**src/rtl/battle_hp_if.sv**
```systemverilog
// Strobe/result bundle between the battle control FSM and the HP datapath.
//   master : FSM side; drives move_in and the per-state level strobes,
//            reads HP, damage, busy, calc_done and hp_is_zero.
//   slave  : datapath side; the mirror image.
interface battle_hp_if #(
  parameter int unsigned HP_W = 8
);
  logic [1:0]      move_in;
  logic            ld_pm;
  logic            calc_ph;
  logic            apply_ad;
  logic            ld_am;
  logic            calc_ah;
  logic            apply_pd;
  logic [HP_W-1:0] player_hp;
  logic [HP_W-1:0] ai_hp;
  logic [HP_W-1:0] damage;
  logic            busy;
  logic            calc_done;
  logic            hp_is_zero;

  modport master (
    output move_in, ld_pm, calc_ph, apply_ad, ld_am, calc_ah, apply_pd,
    input  player_hp, ai_hp, damage, busy, calc_done, hp_is_zero
  );

  modport slave (
    input  move_in, ld_pm, calc_ph, apply_ad, ld_am, calc_ah, apply_pd,
    output player_hp, ai_hp, damage, busy, calc_done, hp_is_zero
  );
endinterface

```
**src/rtl/battle_hp_datapath.sv**
```systemverilog
// Battle HP datapath: holds player/AI HP, latches moves, computes damage
// with a 4-cycle shift-add multiplier and applies it on apply strobes.
// Ports:
//   clk   : system clock
//   reset : synchronous, active-high reset
//   bus   : battle_hp_if slave (FSM strobes in; HP, damage, busy,
//           calc_done, hp_is_zero out)
module battle_hp_datapath #(
  parameter int unsigned HP_W    = 8,
  parameter int unsigned INIT_HP = 100,
  parameter logic [3:0]  P_ATK   = 4'd3,
  parameter logic [3:0]  A_ATK   = 4'd2
) (
  input logic         clk,
  input logic         reset,
  battle_hp_if.slave  bus
);

  // Accumulator must hold a full 4x4 product before saturation.
  localparam int unsigned AccW = (HP_W > 8) ? HP_W : 8;
  localparam logic [AccW-1:0] HpMax = AccW'((64'd1 << HP_W) - 64'd1);

  typedef enum logic [1:0] {StIdle, StMul, StDone} mul_state_e;

  mul_state_e      state_q, state_d;
  logic [1:0]      pm_q, pm_d, am_q, am_d;
  logic [AccW-1:0] mcand_q, mcand_d, acc_q, acc_d, prod_sat;
  logic [3:0]      mplier_q, mplier_d;
  logic [1:0]      bit_q, bit_d;
  logic [HP_W-1:0] damage_q, damage_d, player_hp_q, player_hp_d, ai_hp_q, ai_hp_d;
  logic            calc_done_q, calc_done_d;
  logic            pending_q, pending_d, pend_ai_q, pend_ai_d;
  logic            calc_ph_q, calc_ah_q, apply_ad_q, apply_pd_q;
  logic            calc_ph_edge, calc_ah_edge, apply_ad_edge, apply_pd_edge;

  function automatic logic [3:0] power(input logic [1:0] m);
    logic [3:0] p;
    unique case (m)
      2'd0: p = 4'd4;
      2'd1: p = 4'd6;
      2'd2: p = 4'd8;
      default: p = 4'd10;
    endcase
    return p;
  endfunction

  function automatic logic [HP_W-1:0] sub_sat(input logic [HP_W-1:0] hp,
                                               input logic [HP_W-1:0] d);
    return (hp > d) ? hp - d : '0;
  endfunction

  assign calc_ph_edge  = bus.calc_ph  & ~calc_ph_q;
  assign calc_ah_edge  = bus.calc_ah  & ~calc_ah_q;
  assign apply_ad_edge = bus.apply_ad & ~apply_ad_q;
  assign apply_pd_edge = bus.apply_pd & ~apply_pd_q;

  always_comb begin
    prod_sat = (acc_q > HpMax) ? HpMax : acc_q;
  end

  always_comb begin
    state_d     = state_q;
    pm_d        = pm_q;
    am_d        = am_q;
    mcand_d     = mcand_q;
    mplier_d    = mplier_q;
    bit_d       = bit_q;
    acc_d       = acc_q;
    damage_d    = damage_q;
    player_hp_d = player_hp_q;
    ai_hp_d     = ai_hp_q;
    calc_done_d = 1'b0;
    pending_d   = pending_q;
    pend_ai_d   = pend_ai_q;

    if (bus.ld_pm) pm_d = bus.move_in;
    if (bus.ld_am) am_d = bus.move_in;

    unique case (state_q)
      StIdle: begin
        if (calc_ph_edge || calc_ah_edge) begin
          mcand_d  = calc_ph_edge ? AccW'(power(pm_q)) : AccW'(power(am_q));
          mplier_d = calc_ph_edge ? P_ATK : A_ATK;
          acc_d    = '0;
          bit_d    = '0;
          state_d  = StMul;
        end
        if (apply_ad_edge)      ai_hp_d     = sub_sat(ai_hp_q, damage_q);
        else if (apply_pd_edge) player_hp_d = sub_sat(player_hp_q, damage_q);
      end
      StMul: begin
        // Multiplicand shifts left as the multiplier shifts right, so each
        // step adds multiplicand << i for multiplier bit i.
        if (mplier_q[0]) acc_d = acc_q + mcand_q;
        mcand_d  = mcand_q << 1;
        mplier_d = mplier_q >> 1;
        bit_d    = bit_q + 2'd1;
        if (bit_q == 2'd3) state_d = StDone;
        if (!pending_q) begin
          if (apply_ad_edge) begin
            pending_d = 1'b1;
            pend_ai_d = 1'b1;
          end else if (apply_pd_edge) begin
            pending_d = 1'b1;
            pend_ai_d = 1'b0;
          end
        end
      end
      StDone: begin
        damage_d    = prod_sat[HP_W-1:0];
        calc_done_d = 1'b1;
        state_d     = StIdle;
        // Deferred or same-cycle applies both use the fresh product.
        if (pending_q) begin
          if (pend_ai_q) ai_hp_d     = sub_sat(ai_hp_q, prod_sat[HP_W-1:0]);
          else           player_hp_d = sub_sat(player_hp_q, prod_sat[HP_W-1:0]);
          pending_d = 1'b0;
        end else if (apply_ad_edge) begin
          ai_hp_d = sub_sat(ai_hp_q, prod_sat[HP_W-1:0]);
        end else if (apply_pd_edge) begin
          player_hp_d = sub_sat(player_hp_q, prod_sat[HP_W-1:0]);
        end
      end
      default: state_d = StIdle;
    endcase
  end

  always_ff @(posedge clk) begin
    if (reset) begin
      state_q     <= StIdle;
      pm_q        <= '0;
      am_q        <= '0;
      mcand_q     <= '0;
      mplier_q    <= '0;
      bit_q       <= '0;
      acc_q       <= '0;
      damage_q    <= '0;
      player_hp_q <= HP_W'(INIT_HP);
      ai_hp_q     <= HP_W'(INIT_HP);
      calc_done_q <= 1'b0;
      pending_q   <= 1'b0;
      pend_ai_q   <= 1'b0;
      calc_ph_q   <= 1'b0;
      calc_ah_q   <= 1'b0;
      apply_ad_q  <= 1'b0;
      apply_pd_q  <= 1'b0;
    end else begin
      state_q     <= state_d;
      pm_q        <= pm_d;
      am_q        <= am_d;
      mcand_q     <= mcand_d;
      mplier_q    <= mplier_d;
      bit_q       <= bit_d;
      acc_q       <= acc_d;
      damage_q    <= damage_d;
      player_hp_q <= player_hp_d;
      ai_hp_q     <= ai_hp_d;
      calc_done_q <= calc_done_d;
      pending_q   <= pending_d;
      pend_ai_q   <= pend_ai_d;
      calc_ph_q   <= bus.calc_ph;
      calc_ah_q   <= bus.calc_ah;
      apply_ad_q  <= bus.apply_ad;
      apply_pd_q  <= bus.apply_pd;
    end
  end

  assign bus.player_hp  = player_hp_q;
  assign bus.ai_hp      = ai_hp_q;
  assign bus.damage     = damage_q;
  assign bus.busy       = (state_q == StMul);
  assign bus.calc_done  = calc_done_q;
  assign bus.hp_is_zero = bus.apply_ad ? (ai_hp_q == '0) :
                          bus.apply_pd ? (player_hp_q == '0) : 1'b0;

endmodule

```
**src/flat_wrapper.sv**
```systemverilog
// flat-port wrapper written by rule: the top's interface ports become plain ports
module battle_hp_datapath_flat 
#(
  parameter int unsigned HP_W    = 8,
  parameter int unsigned INIT_HP = 100,
  parameter logic [3:0]  P_ATK   = 4'd3,
  parameter logic [3:0]  A_ATK   = 4'd2
)
  (clk, reset, bus_move_in, bus_ld_pm, bus_calc_ph, bus_apply_ad, bus_ld_am, bus_calc_ah, bus_apply_pd, bus_player_hp, bus_ai_hp, bus_damage, bus_busy, bus_calc_done, bus_hp_is_zero);
  battle_hp_if #(.HP_W(HP_W)) bus_i ();
  input logic clk;
  input logic reset;
  input wire logic [$bits(bus_i.move_in)-1:0] bus_move_in;
  input wire logic [$bits(bus_i.ld_pm)-1:0] bus_ld_pm;
  input wire logic [$bits(bus_i.calc_ph)-1:0] bus_calc_ph;
  input wire logic [$bits(bus_i.apply_ad)-1:0] bus_apply_ad;
  input wire logic [$bits(bus_i.ld_am)-1:0] bus_ld_am;
  input wire logic [$bits(bus_i.calc_ah)-1:0] bus_calc_ah;
  input wire logic [$bits(bus_i.apply_pd)-1:0] bus_apply_pd;
  output wire logic [$bits(bus_i.player_hp)-1:0] bus_player_hp;
  output wire logic [$bits(bus_i.ai_hp)-1:0] bus_ai_hp;
  output wire logic [$bits(bus_i.damage)-1:0] bus_damage;
  output wire logic [$bits(bus_i.busy)-1:0] bus_busy;
  output wire logic [$bits(bus_i.calc_done)-1:0] bus_calc_done;
  output wire logic [$bits(bus_i.hp_is_zero)-1:0] bus_hp_is_zero;
  assign bus_i.move_in = bus_move_in;
  assign bus_i.ld_pm = bus_ld_pm;
  assign bus_i.calc_ph = bus_calc_ph;
  assign bus_i.apply_ad = bus_apply_ad;
  assign bus_i.ld_am = bus_ld_am;
  assign bus_i.calc_ah = bus_calc_ah;
  assign bus_i.apply_pd = bus_apply_pd;
  assign bus_player_hp = bus_i.player_hp;
  assign bus_ai_hp = bus_i.ai_hp;
  assign bus_damage = bus_i.damage;
  assign bus_busy = bus_i.busy;
  assign bus_calc_done = bus_i.calc_done;
  assign bus_hp_is_zero = bus_i.hp_is_zero;
  battle_hp_datapath #(.HP_W(HP_W), .INIT_HP(INIT_HP), .P_ATK(P_ATK), .A_ATK(A_ATK)) u_core (.clk(clk), .reset(reset), .bus(bus_i));
endmodule
```
**config.mk**
```make
export PLATFORM = asap7
export DESIGN_NAME = battle_hp_datapath_flat
export DESIGN_NICKNAME = d
export VERILOG_FILES = /design/src/rtl/battle_hp_if.sv /design/src/rtl/battle_hp_datapath.sv /design/src/flat_wrapper.sv
export SDC_FILE = /design/constraint.sdc
export NUM_CORES = 1
export LEC_CHECK = 0
export ABC_AREA = 1
export BUFFER_PORTS_ARGS = -buffer_cell BUFx4_ASAP7_75t_R
export CORE_MARGIN = 1.2
export CORE_UTILIZATION = 35
export CORNER = TC
export CTS_BUF_LIST = BUFx16f_ASAP7_75t_R
export CTS_CLUSTER_SIZE = 10
export DETAILED_ROUTE_END_ITERATION = 7
export PLACE_DENSITY = 0.57
export SYNTH_ARGS = -nofsm -noshare
export SYNTH_HDL_FRONTEND = slang
export SYNTH_SLANG_ARGS = --single-unit
```
**constraint.sdc**
```tcl
# times in ps, capacitances in fF
create_clock -name clk -period 540 [get_ports clk]
set_clock_uncertainty 10 [all_clocks]
set_input_delay 54 -clock clk [delete_from_list [all_inputs] [get_ports clk]]
set_output_delay 54 -clock clk [all_outputs]
set_load 5 [all_outputs]
```
==> flow_summary.ini, run 1 <==
[die]
initial_core_utilization_pct = 36.06
die_area_sq_um = 281.8
core.rowCount = 52
die_width_microns = 16.79
die_y_microns = 16.79
io_pins = 37
core_sq_um = 200.9

[pwr]
leakage_nw = 70.72
power.ir.vdd_worst_uv = 1628
pwr_density_cell_nw_per_um2 = 5456

[sta]
post-route-period-util_pct = 65.29
holdWs_ps = 29.90
setup_violations = 0
relSlewSlack_pct = 53.53
hold_viol = 0
worst-slew-pin-transition_ps = 148.7
achievable-frequency_mhz = 2836
slew_viol_final = 0
setup_repair_after_global_routing_missed_its_margin = false
fin_setup_tns_ps = 0
smallest_setup_slack_after_layout_ps = 187.4
finalWorstPathRequiredPeriod_ps = 352.6

[synthesis]
synthesis.instances = 609
yosys.cell_count.top_type = NAND2x1_ASAP7_75t_R
synth_area_leader_cell = DFFHQNx1_ASAP7_75t_R
ys.warnings.count = 1
cell_area_after_synthesis_sq_um = 72.45
synthesis.area_per_instance_sq_um = 0.1190
synth.top_cells.by_area = DFFHQNx1_ASAP7_75t_R, NAND2x1_ASAP7_75t_R, AOI21x1_ASAP7_75t_R, NOR2x1_ASAP7_75t_R, XOR2x2_ASAP7_75t_R
yosys_register_bits = 54
synth_top_area_share_pct = 21.73
synth_common_cells = NAND2x1_ASAP7_75t_R, INVx1_ASAP7_75t_R, NOR2x1_ASAP7_75t_R, DFFHQNx1_ASAP7_75t_R, AOI21x1_ASAP7_75t_R
ys_async_sr_fraction_pct = 0
postSynth.topFlopCell = DFFHQNx1_ASAP7_75t_R
synth_sequential_area_ratio_pct = 21.73
synthDistinctLibCells = 36

[clock_network]
cts_resized = 0
cts-htree-levels = 2
ctsHoldBuffers = 0
cts_inserted_buffers = 5
cts_root_buf = BUFx16f_ASAP7_75t_R
clk_pin_slew_worst_paths_ps = 13
cts.path.max_buffers = 2
cts_tree = done
clock_sinks = 54
post_cts.repair.setup_buffers = 0
latest_clock_arrival_within_the_worst_skew_pair_ps = 43

[cells_and_area]
antenna-diode-count = 0
finish.cell_count_without_fillers = 729
num-nets-final = 641
drive_above_1_share_pct = 31.04
area_growth_syn_to_layout_pct = 7.144

[place]
placed_cells = 721
portBuffers = 35
place_congestion = 0.5388
post-place-ws_ps = 188.3
dp.final_hpwl_mm = 1.211

[run_status]
outcome = finished clean

[hold_path]
hold_path_class = in -> reg
hold_end = u_core.calc_ah_q
worstHoldStart = bus_calc_ah
hold_depth = 2

[detailed_routing]
final_routed_wirelength_mm = 1.459
drtAntennaViolNets = 0
routed_wire_length_per_instance_microns = 2.001
drt-initial-drc-count = 93
routed-via-count = 4819
vias_per_cell = 6.610
detailedRoute.firstPassIterationCount = 4
drcViolationCount = 0

[critical_path]
regToRegStartpoint = u_core.state_q[1]
crit_type = reg -> reg
timing.reg2reg.setup_slack_ps = 187
critical_path.reg2reg.endpoint = u_core.bus.player_hp[3]
worst_setup_path_end_kind = flop
arrival_worst_endpoint_ps = 372
critical_path_peak_fanout = 12
timing.critical_path.from_type = flop
worst_r2r_path_depth = 8
cp_data_required_time_ps = 559

[global_routing]
grt_pass1_wl_mm = 2.314
grt_start_max_net_pins = 23
groute.usage.overall_pct = 6.428
grt_pass1_vias = 4513
overflow = 0

[job]
timing.max_cap.violations = 0
[layout make-up]
cell class                      instances  area [sq um]
Fill cell                             987         123.3
Multi-Input combinational cell        434         48.73
Sequential cell                        54         15.75
Inverter                               88         4.418
Timing Repair Buffer                   36         3.660
Tap cell                              104         3.033
Clock buffer                            5         1.604
Clock inverter                          3        0.2187
Tie cell                                5        0.2187
[metal layers]
| layer | track usage [%] | routed length, microns | up-vias |
|---|---|---|---|
| M4 | 1.483 | 75 | 24 |
| M7 | 0 | 0 | - |
| M6 | 0 | 0 | 0 |
| M3 | 13.14 | 733 | 159 |
| M2 | 15.28 | 626 | 2703 |
| M5 | 1.150 | 22 | 0 |
| M1 | - | - | 1933 |
[sequential cells by signal (all words and copies together) (netlist names), 2 cells and up]
| signal | flops |
|---|---|
| u_core.bus.player_hp | 8 |
| u_core.acc_q | 7 |
| u_core.bus.damage | 7 |
| u_core.pm_q | 2 |
| u_core.state_q | 2 |
| u_core.bus.ai_hp | 8 |
| u_core.bit_q | 2 |
| u_core.mplier_q | 2 |
| u_core.mcand_q | 7 |
| u_core.am_q | 2 |
[power breakdown]
part	total [mW]	leakage [nW]	internal [mW]	switching, mW
Combinational	0.164	55.9	0.0700	0.0942
Sequential	0.146	12.0	0.130	0.0161
Clock	0.113	2.79	0.0663	0.0467
Total	0.424	70.7	0.266	0.157
[layout by cell type (no fill, tap or decap), types with 5 or more instances in the layout]
| cell type | Yosys | routed |
|---|---|---|
| NOR2x1_ASAP7_75t_R | 61 | 61 |
| XOR2x1_ASAP7_75t_R | 5 | 5 |
| AND2x2_ASAP7_75t_R | 12 | 12 |
| NAND2x2_ASAP7_75t_R | 7 | 7 |
| OA21x2_ASAP7_75t_R | 33 | 33 |
| BUFx4_ASAP7_75t_R | 0 | 35 |
| XOR2x2_ASAP7_75t_R | 29 | 29 |
| BUFx16f_ASAP7_75t_R | 0 | 5 |
| OAI22x1_ASAP7_75t_R | 6 | 6 |
| INVx2_ASAP7_75t_R | 16 | 17 |
| TIELOx1_ASAP7_75t_R | 1 | 5 |
| FAx1_ASAP7_75t_R | 7 | 7 |
| NAND2x1_ASAP7_75t_R | 88 | 88 |
| AND3x1_ASAP7_75t_R | 7 | 7 |
| XNOR2x2_ASAP7_75t_R | 25 | 25 |
| OAI21x1_ASAP7_75t_R | 36 | 36 |
| AOI21x1_ASAP7_75t_R | 51 | 51 |
| AO21x1_ASAP7_75t_R | 25 | 25 |
| NOR2x2_ASAP7_75t_R | 5 | 5 |
| MAJx2_ASAP7_75t_R | 5 | 5 |
| AO32x1_ASAP7_75t_R | 5 | 5 |
| DFFHQNx1_ASAP7_75t_R | 54 | 54 |
| INVx3_ASAP7_75t_R | 7 | 7 |
| OA211x2_ASAP7_75t_R | 9 | 9 |
| INVx1_ASAP7_75t_R | 62 | 63 |
[worst max-delay path by stage]
| stage | from | end | slack [ps] | cells after the start |
|---|---|---|---|---|
| after global placement | u_core.state_q[1] | u_core.bus.player_hp[7] | 197 | 8 |
| after detailed placement | u_core.state_q[1] | u_core.bus.player_hp[3] | 188 | 8 |
| after global routing | u_core.acc_q[2] | u_core.acc_q[5] | 174 | 9 |
| after CTS | u_core.acc_q[2] | u_core.acc_q[5] | 189 | 9 |
| after floorplan | u_core.bus.damage[1] | u_core.bus.ai_hp[7] | 199 | 10 |
| final | u_core.state_q[1] | u_core.bus.player_hp[3] | 187 | 8 |
[logic make-up after synthesis]
| kind of cell | synth area share, % |
|---|---|
| and+or+nand+nor | 24.51 |
| AOI/OAI and AO/OA | 26.22 |
| buffers and inverters | 10.95 |
| xor gates and xnor gates | 13.64 |
| DFF | 21.73 |
| adders and majority gates | 2.878 |
| other | 0.06037 |
[metrics by stage]
stage	power (mW)	instance area (sq um)	utilization (%)
final	0.4235	77.62	38.64
after global routing	0.4365	77.62	38.64
after CTS	0.4252	77.62	38.64
after detailed placement	0.3140	75.80	37.73
after global placement	0.3133	75.80	37.73
after floorplan	0.2966	72.62	-
[critical path, cell delays in order, from the launching register on]
cell,delay (ps)
DFFHQNx1_ASAP7_75t_R,71
INVx2_ASAP7_75t_R,24
NAND2x2_ASAP7_75t_R,36
INVx2_ASAP7_75t_R,41
OA211x2_ASAP7_75t_R,56
NOR2x2_ASAP7_75t_R,24
INVx2_ASAP7_75t_R,27
AO21x1_ASAP7_75t_R,31
AOI21x1_ASAP7_75t_R,13
Note: power is estimated with default switching activity, not from simulation.
==> run 2, diff against run 1 <==
- ABC_AREA: 1 -> 0
- PLACE_DENSITY: 0.57 -> 0.59
- clock period: 540 -> 313 ps (I/O delays scaled with it)
==> flow_summary.ini, run 2 <==
[sta]
setup_repair_after_global_routing_missed_its_margin = true
finalWorstPathRequiredPeriod_ps = 342.7
worst-slew-pin-transition_ps = 78.35
smallest_setup_slack_after_layout_ps = -29.69
setup_violations = 18
achievable-frequency_mhz = 2918
relSlewSlack_pct = 75.52
slew_viol_final = 0
post-route-period-util_pct = 109.5
hold_viol = 0

[clock_network]
latest_clock_arrival_within_the_worst_skew_pair_ps = 43
cts_inserted_buffers = 5
clock_sinks = 54
cts_tree = done
cts_root_buf = BUFx16f_ASAP7_75t_R
cts.path.max_buffers = 2
cts-htree-levels = 2
clk_pin_slew_worst_paths_ps = 15

[die]
core_sq_um = 170.1
die_y_microns = 15.61
core.rowCount = 48
die_area_sq_um = 243.7
initial_core_utilization_pct = 35.92
die_width_microns = 15.61
io_pins = 37

[job]
timing.max_cap.violations = 0

[global_routing]
overflow = 0
grt_pass1_wl_mm = 2.244
grt_start_max_net_pins = 19
groute.usage.overall_pct = 7.113
grt_pass1_vias = 4404

[run_status]
failing_checks = setup timing
outcome = complete, but fails checks

[pwr]
power.ir.vdd_worst_uv = 3609
pwr_density_cell_nw_per_um2 = 7890
leakage_nw = 84.11

[hold_path]
hold_path_class = in -> reg
hold_end = u_core.calc_ah_q
worstHoldStart = bus_calc_ah
hold_depth = 2

[synthesis]
synth_sequential_area_ratio_pct = 25.78
cell_area_after_synthesis_sq_um = 61.09
synthDistinctLibCells = 46
yosys_register_bits = 54
synth_area_leader_cell = DFFHQNx1_ASAP7_75t_R
synth_common_cells = DFFHQNx1_ASAP7_75t_R, AO21x1_ASAP7_75t_R, INVx1_ASAP7_75t_R, XNOR2x2_ASAP7_75t_R, NAND2x1_ASAP7_75t_R
synthesis.area_per_instance_sq_um = 0.1317
synth.top_cells.by_area = DFFHQNx1_ASAP7_75t_R, XNOR2x2_ASAP7_75t_R, AO21x1_ASAP7_75t_R, OA211x2_ASAP7_75t_R, AO221x1_ASAP7_75t_R
ys.warnings.count = 1
ys_async_sr_fraction_pct = 0
yosys.cell_count.top_type = DFFHQNx1_ASAP7_75t_R
synthesis.instances = 464
synth_top_area_share_pct = 25.78
postSynth.topFlopCell = DFFHQNx1_ASAP7_75t_R

[critical_path]
worst_path_most_repeated_cell = MAJx2_ASAP7_75t_R
regToRegStartpoint = u_core.acc_q[1]
cp_data_required_time_ps = 333
worst_r2r_path_depth = 9
arrival_worst_endpoint_ps = 363
crit_type = reg -> reg
critical_path.reg2reg.endpoint = u_core.acc_q[7]
critPathBufInv = 0
worst_setup_path_end_kind = flop
path_cells = NOR2x1 > FAx1 > MAJx2 > MAJx2 > MAJx2 > MAJx2 > XOR2x2 > AND3x1 > OA31x2
timing.reg2reg.setup_slack_ps = -30
critical_path.top_delay_family = adder cells
crit_start = u_core.acc_q[1]
critical_path_peak_fanout = 3
critical-path-slowest-cell = DFFHQNx1_ASAP7_75t_R
timing.critical_path.from_type = flop
slowest_delay_ps = 63

[detailed_routing]
final_routed_wirelength_mm = 1.416
drt-initial-drc-count = 106
routed-via-count = 4693
detailedRoute.firstPassIterationCount = 4
drtAntennaViolNets = 0
vias_per_cell = 6.922
drcViolationCount = 0
routed_wire_length_per_instance_microns = 2.088

[cells_and_area]
drive_above_1_share_pct = 53.26
most-common-layout-cells = BUFx3_ASAP7_75t_R, DFFHQNx1_ASAP7_75t_R, AO21x1_ASAP7_75t_R, XNOR2x2_ASAP7_75t_R, BUFx4_ASAP7_75t_R
final_common_cell = BUFx3_ASAP7_75t_R
final.fill_count = 854
area_growth_syn_to_layout_pct = 24.70
antenna-diode-count = 0
num-nets-final = 598
finish.cell_count_without_fillers = 678

[place]
post-place-ws_ps = -41.64
place_congestion = 0.5723
portBuffers = 35
placed_cells = 663
dp.final_hpwl_mm = 1.149
## run 2: changes by cell type after synthesis, moves of 9 or more
cell                 change
OA21x2_ASAP7_75t_R      -12
OAI21x1_ASAP7_75t_R     -31
NAND2x1_ASAP7_75t_R     -57
NOR2x1_ASAP7_75t_R      -49
AO22x1_ASAP7_75t_R      +15
INVx2_ASAP7_75t_R        -9
OA211x2_ASAP7_75t_R     +20
AOI21x1_ASAP7_75t_R     -46
AND2x2_ASAP7_75t_R       +9
AO21x1_ASAP7_75t_R      +14
XOR2x2_ASAP7_75t_R      -12
XNOR2x2_ASAP7_75t_R     +10
AO221x1_ASAP7_75t_R     +19
INVx1_ASAP7_75t_R       -27
## run 2: cells by family (layout without fill, tap and decap cells)
logic type | count (synthesis) | after routing | synth area share [%]
simple gates | 103 | 103 | 15.61
flops | 54 | 54 | 25.78
fa+ha+maj | 20 | 20 | 5.131
buf+inv | 77 | 191 | 8.902
xor+xnor | 52 | 52 | 13.65
compound gates | 157 | 157 | 30.86
other cells | 1 | 5 | 0.07160
## run 2: power by group
group	total, mW	switching [mW]	internal, mW
clock network	0.207	0.0897	0.117
logic	0.164	0.0772	0.0868
registers	0.230	0.0113	0.219
## run 2: how the worst max path moves through the flow
stage / to / depth (start not counted)
after floorplan: u_core.acc_q[7] / 9
after global placement: u_core.acc_q[7] / 9
after detailed placement: u_core.acc_q[7] / 9
after CTS: u_core.acc_q[7] / 9
after global routing: u_core.acc_q[7] / 9
final: u_core.acc_q[7] / 9
## run 2: timing repair
| item | CTS | global route |
|---|---|---|
| setup endpoints to repair | 18 | 18 |
| hold buffers | 0 | 0 |
| gates resized for setup | 0 | 1 |
| setup buffers | 4 | 3 |
| endpoints found under the hold margin | 0 | 0 |
| pin swaps | 13 | 12 |
| cloned | 0 | 0 |
## run 2: cell type report
class,count,area (sq um),share of cell area (%)
tap,96,2.799,3.675
inverter,47,2.435,3.196
clock buffer,5,1.604,2.105
tie,5,0.2187,0.2871
multi-input combinational,332,39.93,52.42
timing repair buffer,136,13.11,17.21
sequential,54,15.78,20.71
clock inverter,3,0.3062,0.4019
## run 2: layer usage
metal  vias to the layer above  GRT usage (%)  wire (microns)
M1                        1857              -               -
M2                        2631          16.77             599
M3                         184          14.62             699
M4                          21          2.101             100
M5                           0         0.8183              17
M6                           0              0               0
M7                           -              0               0
## run 2: metrics by stage
stage	setup TNS [ps]	util (%)	power, mW	instance area (sq um)	hold WS, ps
3_5_place_dp	-469.6	43.24	0.3971	73.53	53.92
4_1_cts	-315.5	44.63	0.6004	75.90	6.159
3_3_place_gp	-404.3	43.24	0.3959	73.53	53.73
6_report	-327.6	44.80	0.6011	76.18	7.612
2_1_floorplan	-427.2	-	0.3556	61.38	27.03
5_1_grt	-513.3	44.80	0.6156	76.18	6.114
==> run 3, diff against run 2 <==
- ABC_AREA: 0 -> 1
==> flow_summary.ini, run 3 (synthesized netlist as in run 1, its figures left out) <==
[run_status]
outcome = finished clean

[cells_and_area]
final.fill_count = 1022
antenna-diode-count = 0
most-common-layout-cells = NAND2x1_ASAP7_75t_R, NOR2x1_ASAP7_75t_R, INVx1_ASAP7_75t_R, DFFHQNx1_ASAP7_75t_R, AOI21x1_ASAP7_75t_R
num-nets-final = 679
finish.cell_count_without_fillers = 767
drive_above_1_share_pct = 35.60
final_common_cell = NAND2x1_ASAP7_75t_R
finish.utilization_pct = 40.58
area_growth_syn_to_layout_pct = 12.54

[pwr]
power.ir.vdd_worst_uv = 3679
comb_power_share_pct = 39.3
leakage_nw = 78.24
share_clk_of_total_power_pct = 28.8
switching_power_mw = 0.2755
switching_share_pct = 35.94
pwr_density_cell_nw_per_um2 = 9401
cellInternalPower_mw = 0.4909
share_seq_of_total_power_pct = 31.9

[detailed_routing]
drt-initial-drc-count = 70
detailedRoute.firstPassIterationCount = 4
final_routed_wirelength_mm = 1.451
routed_wire_length_per_instance_microns = 1.892
vias_per_cell = 6.409
wirelength_m2_microns = 608
m3_wirelength_microns = 728
routed-via-count = 4916
top_signal_layer_used = M5
m4_wirelength_microns = 93
drtAntennaViolNets = 0
drcViolationCount = 0

[hold_path]
hold_path_class = in -> reg
hold_depth = 2

[clock_network]
cts_root_buf = BUFx16f_ASAP7_75t_R
clk_pin_slew_worst_paths_ps = 14
cts_inserted_buffers = 5
clock_sinks = 54
cts-htree-levels = 2
cts_tree = done
cts.path.max_buffers = 2
ctsHoldBuffers = 0
latest_clock_arrival_within_the_worst_skew_pair_ps = 42

[global_routing]
overflow = 0
grt_pass1_vias = 4787
groute.usage.overall_pct = 6.406
grt_pass1_wl_mm = 2.349
grt_start_max_net_pins = 31

[place]
placed_cells = 758
portBuffers = 35
place_congestion = 0.5327
dp.final_hpwl_mm = 1.229

[critical_path]
critical_path_peak_fanout = 6
worst_r2r_path_depth = 9
crit_type = reg -> out
timing.critical_path.from_type = flop
cp_data_required_time_ps = 272
arrival_worst_endpoint_ps = 262
worst_setup_path_end_kind = primary output

[die]
core.rowCount = 52
die_width_microns = 16.79
io_pins = 37
die_y_microns = 16.79
die_area_sq_um = 281.8
initial_core_utilization_pct = 36.06
core_sq_um = 200.9

[sta]
setup_repair_after_global_routing_missed_its_margin = false
finalWorstPathRequiredPeriod_ps = 302.8
setup_violations = 0
hold_viol = 0
achievable-frequency_mhz = 3302
worst-slew-pin-transition_ps = 93.63
post-route-period-util_pct = 96.75
slew_viol_final = 0
fin_setup_tns_ps = 0
relSlewSlack_pct = 70.74

[job]
timing.max_cap.violations = 0
## run 3: cell types whose count changed in the layout (fill, tap and decap cells not counted), moves of 12 or more
| cell | change |
|---|---|
| AO221x1_ASAP7_75t_R | -19 |
| OAI21x1_ASAP7_75t_R | +31 |
| OA21x2_ASAP7_75t_R | +12 |
| BUFx6f_ASAP7_75t_R | -12 |
| AO21x1_ASAP7_75t_R | -14 |
| AOI21x1_ASAP7_75t_R | +46 |
| AO22x1_ASAP7_75t_R | -14 |
| OA211x2_ASAP7_75t_R | -20 |
| NAND2x1_ASAP7_75t_R | +57 |
| NOR2x1_ASAP7_75t_R | +49 |
| BUFx3_ASAP7_75t_R | -50 |
| XOR2x2_ASAP7_75t_R | +12 |
| INVx1_ASAP7_75t_R | +26 |
## run 3: power groups by stage
stage	combinational (mW)	sequential (mW)	clock (mW)
floorplan	0.271	0.241	0
global placement	0.301	0.250	0
detailed placement	0.302	0.250	0
CTS	0.303	0.245	0.223
global route	0.316	0.245	0.229
finish	0.301	0.244	0.221
## run 3: layer usage
metal  track usage, %  vias up
M1                  -     2011
M2              14.88     2716
M3              13.44      169
M4              1.469       20
M5              1.078        0
M6                  0        0
M7                  0        -
## run 3: final timing paths
| path | slack, ps | from | endpoint |
|---|---|---|---|
| max | 10 | u_core.bus.ai_hp[6] | bus_hp_is_zero |
| min | 8 | bus_calc_ph | u_core.calc_ph_q |
| max reg2reg | 16 | u_core.acc_q[1] | u_core.acc_q[5] |
| min reg2reg | 57 | u_core.pend_ai_q | u_core.pend_ai_q |
## run 3: area by class of cell
cell class                      instances  area (sq um)  share of cell area [%]
Sequential cell                        54         15.76                   19.33
Tap cell                              104         3.033                   3.720
Multi-Input combinational cell        434         48.73                   59.76
Inverter                               88         4.461                   5.472
Clock buffer                            6         1.925                   2.361
Clock inverter                          2        0.4228                  0.5186
Timing Repair Buffer                   74         6.984                   8.566
Tie cell                                5        0.2187                  0.2682
## run 3: through the flow
| step | instance area (sq um) | setup slack (ps) | hold slack (ps) | power, mW |
|---|---|---|---|---|
| floorplan | 72.67 | 3.225 | 26.15 | 0.5117 |
| global placement | 79.08 | 16.78 | 53.74 | 0.5507 |
| detailed placement | 79.08 | 12.47 | 53.91 | 0.5522 |
| CTS | 81.43 | 8.104 | 5.432 | 0.7704 |
| global route | 81.53 | 2.824 | 5.976 | 0.7903 |
| finish | 81.53 | 10.19 | 7.642 | 0.7665 |
## run 3: worst max-delay path: stages (launching register included)
cell,delay (ps)
DFFHQNx1_ASAP7_75t_R,82
AND3x1_ASAP7_75t_R,38
AND5x1_ASAP7_75t_R,38
AO32x1_ASAP7_75t_R,28
BUFx4_ASAP7_75t_R,31
## run 3: timing repair
action | 4_1_cts | 5_1_grt
setup buffers | 0 | 1
setup endpoints to repair | 0 | 1
gates resized for setup | 0 | 1
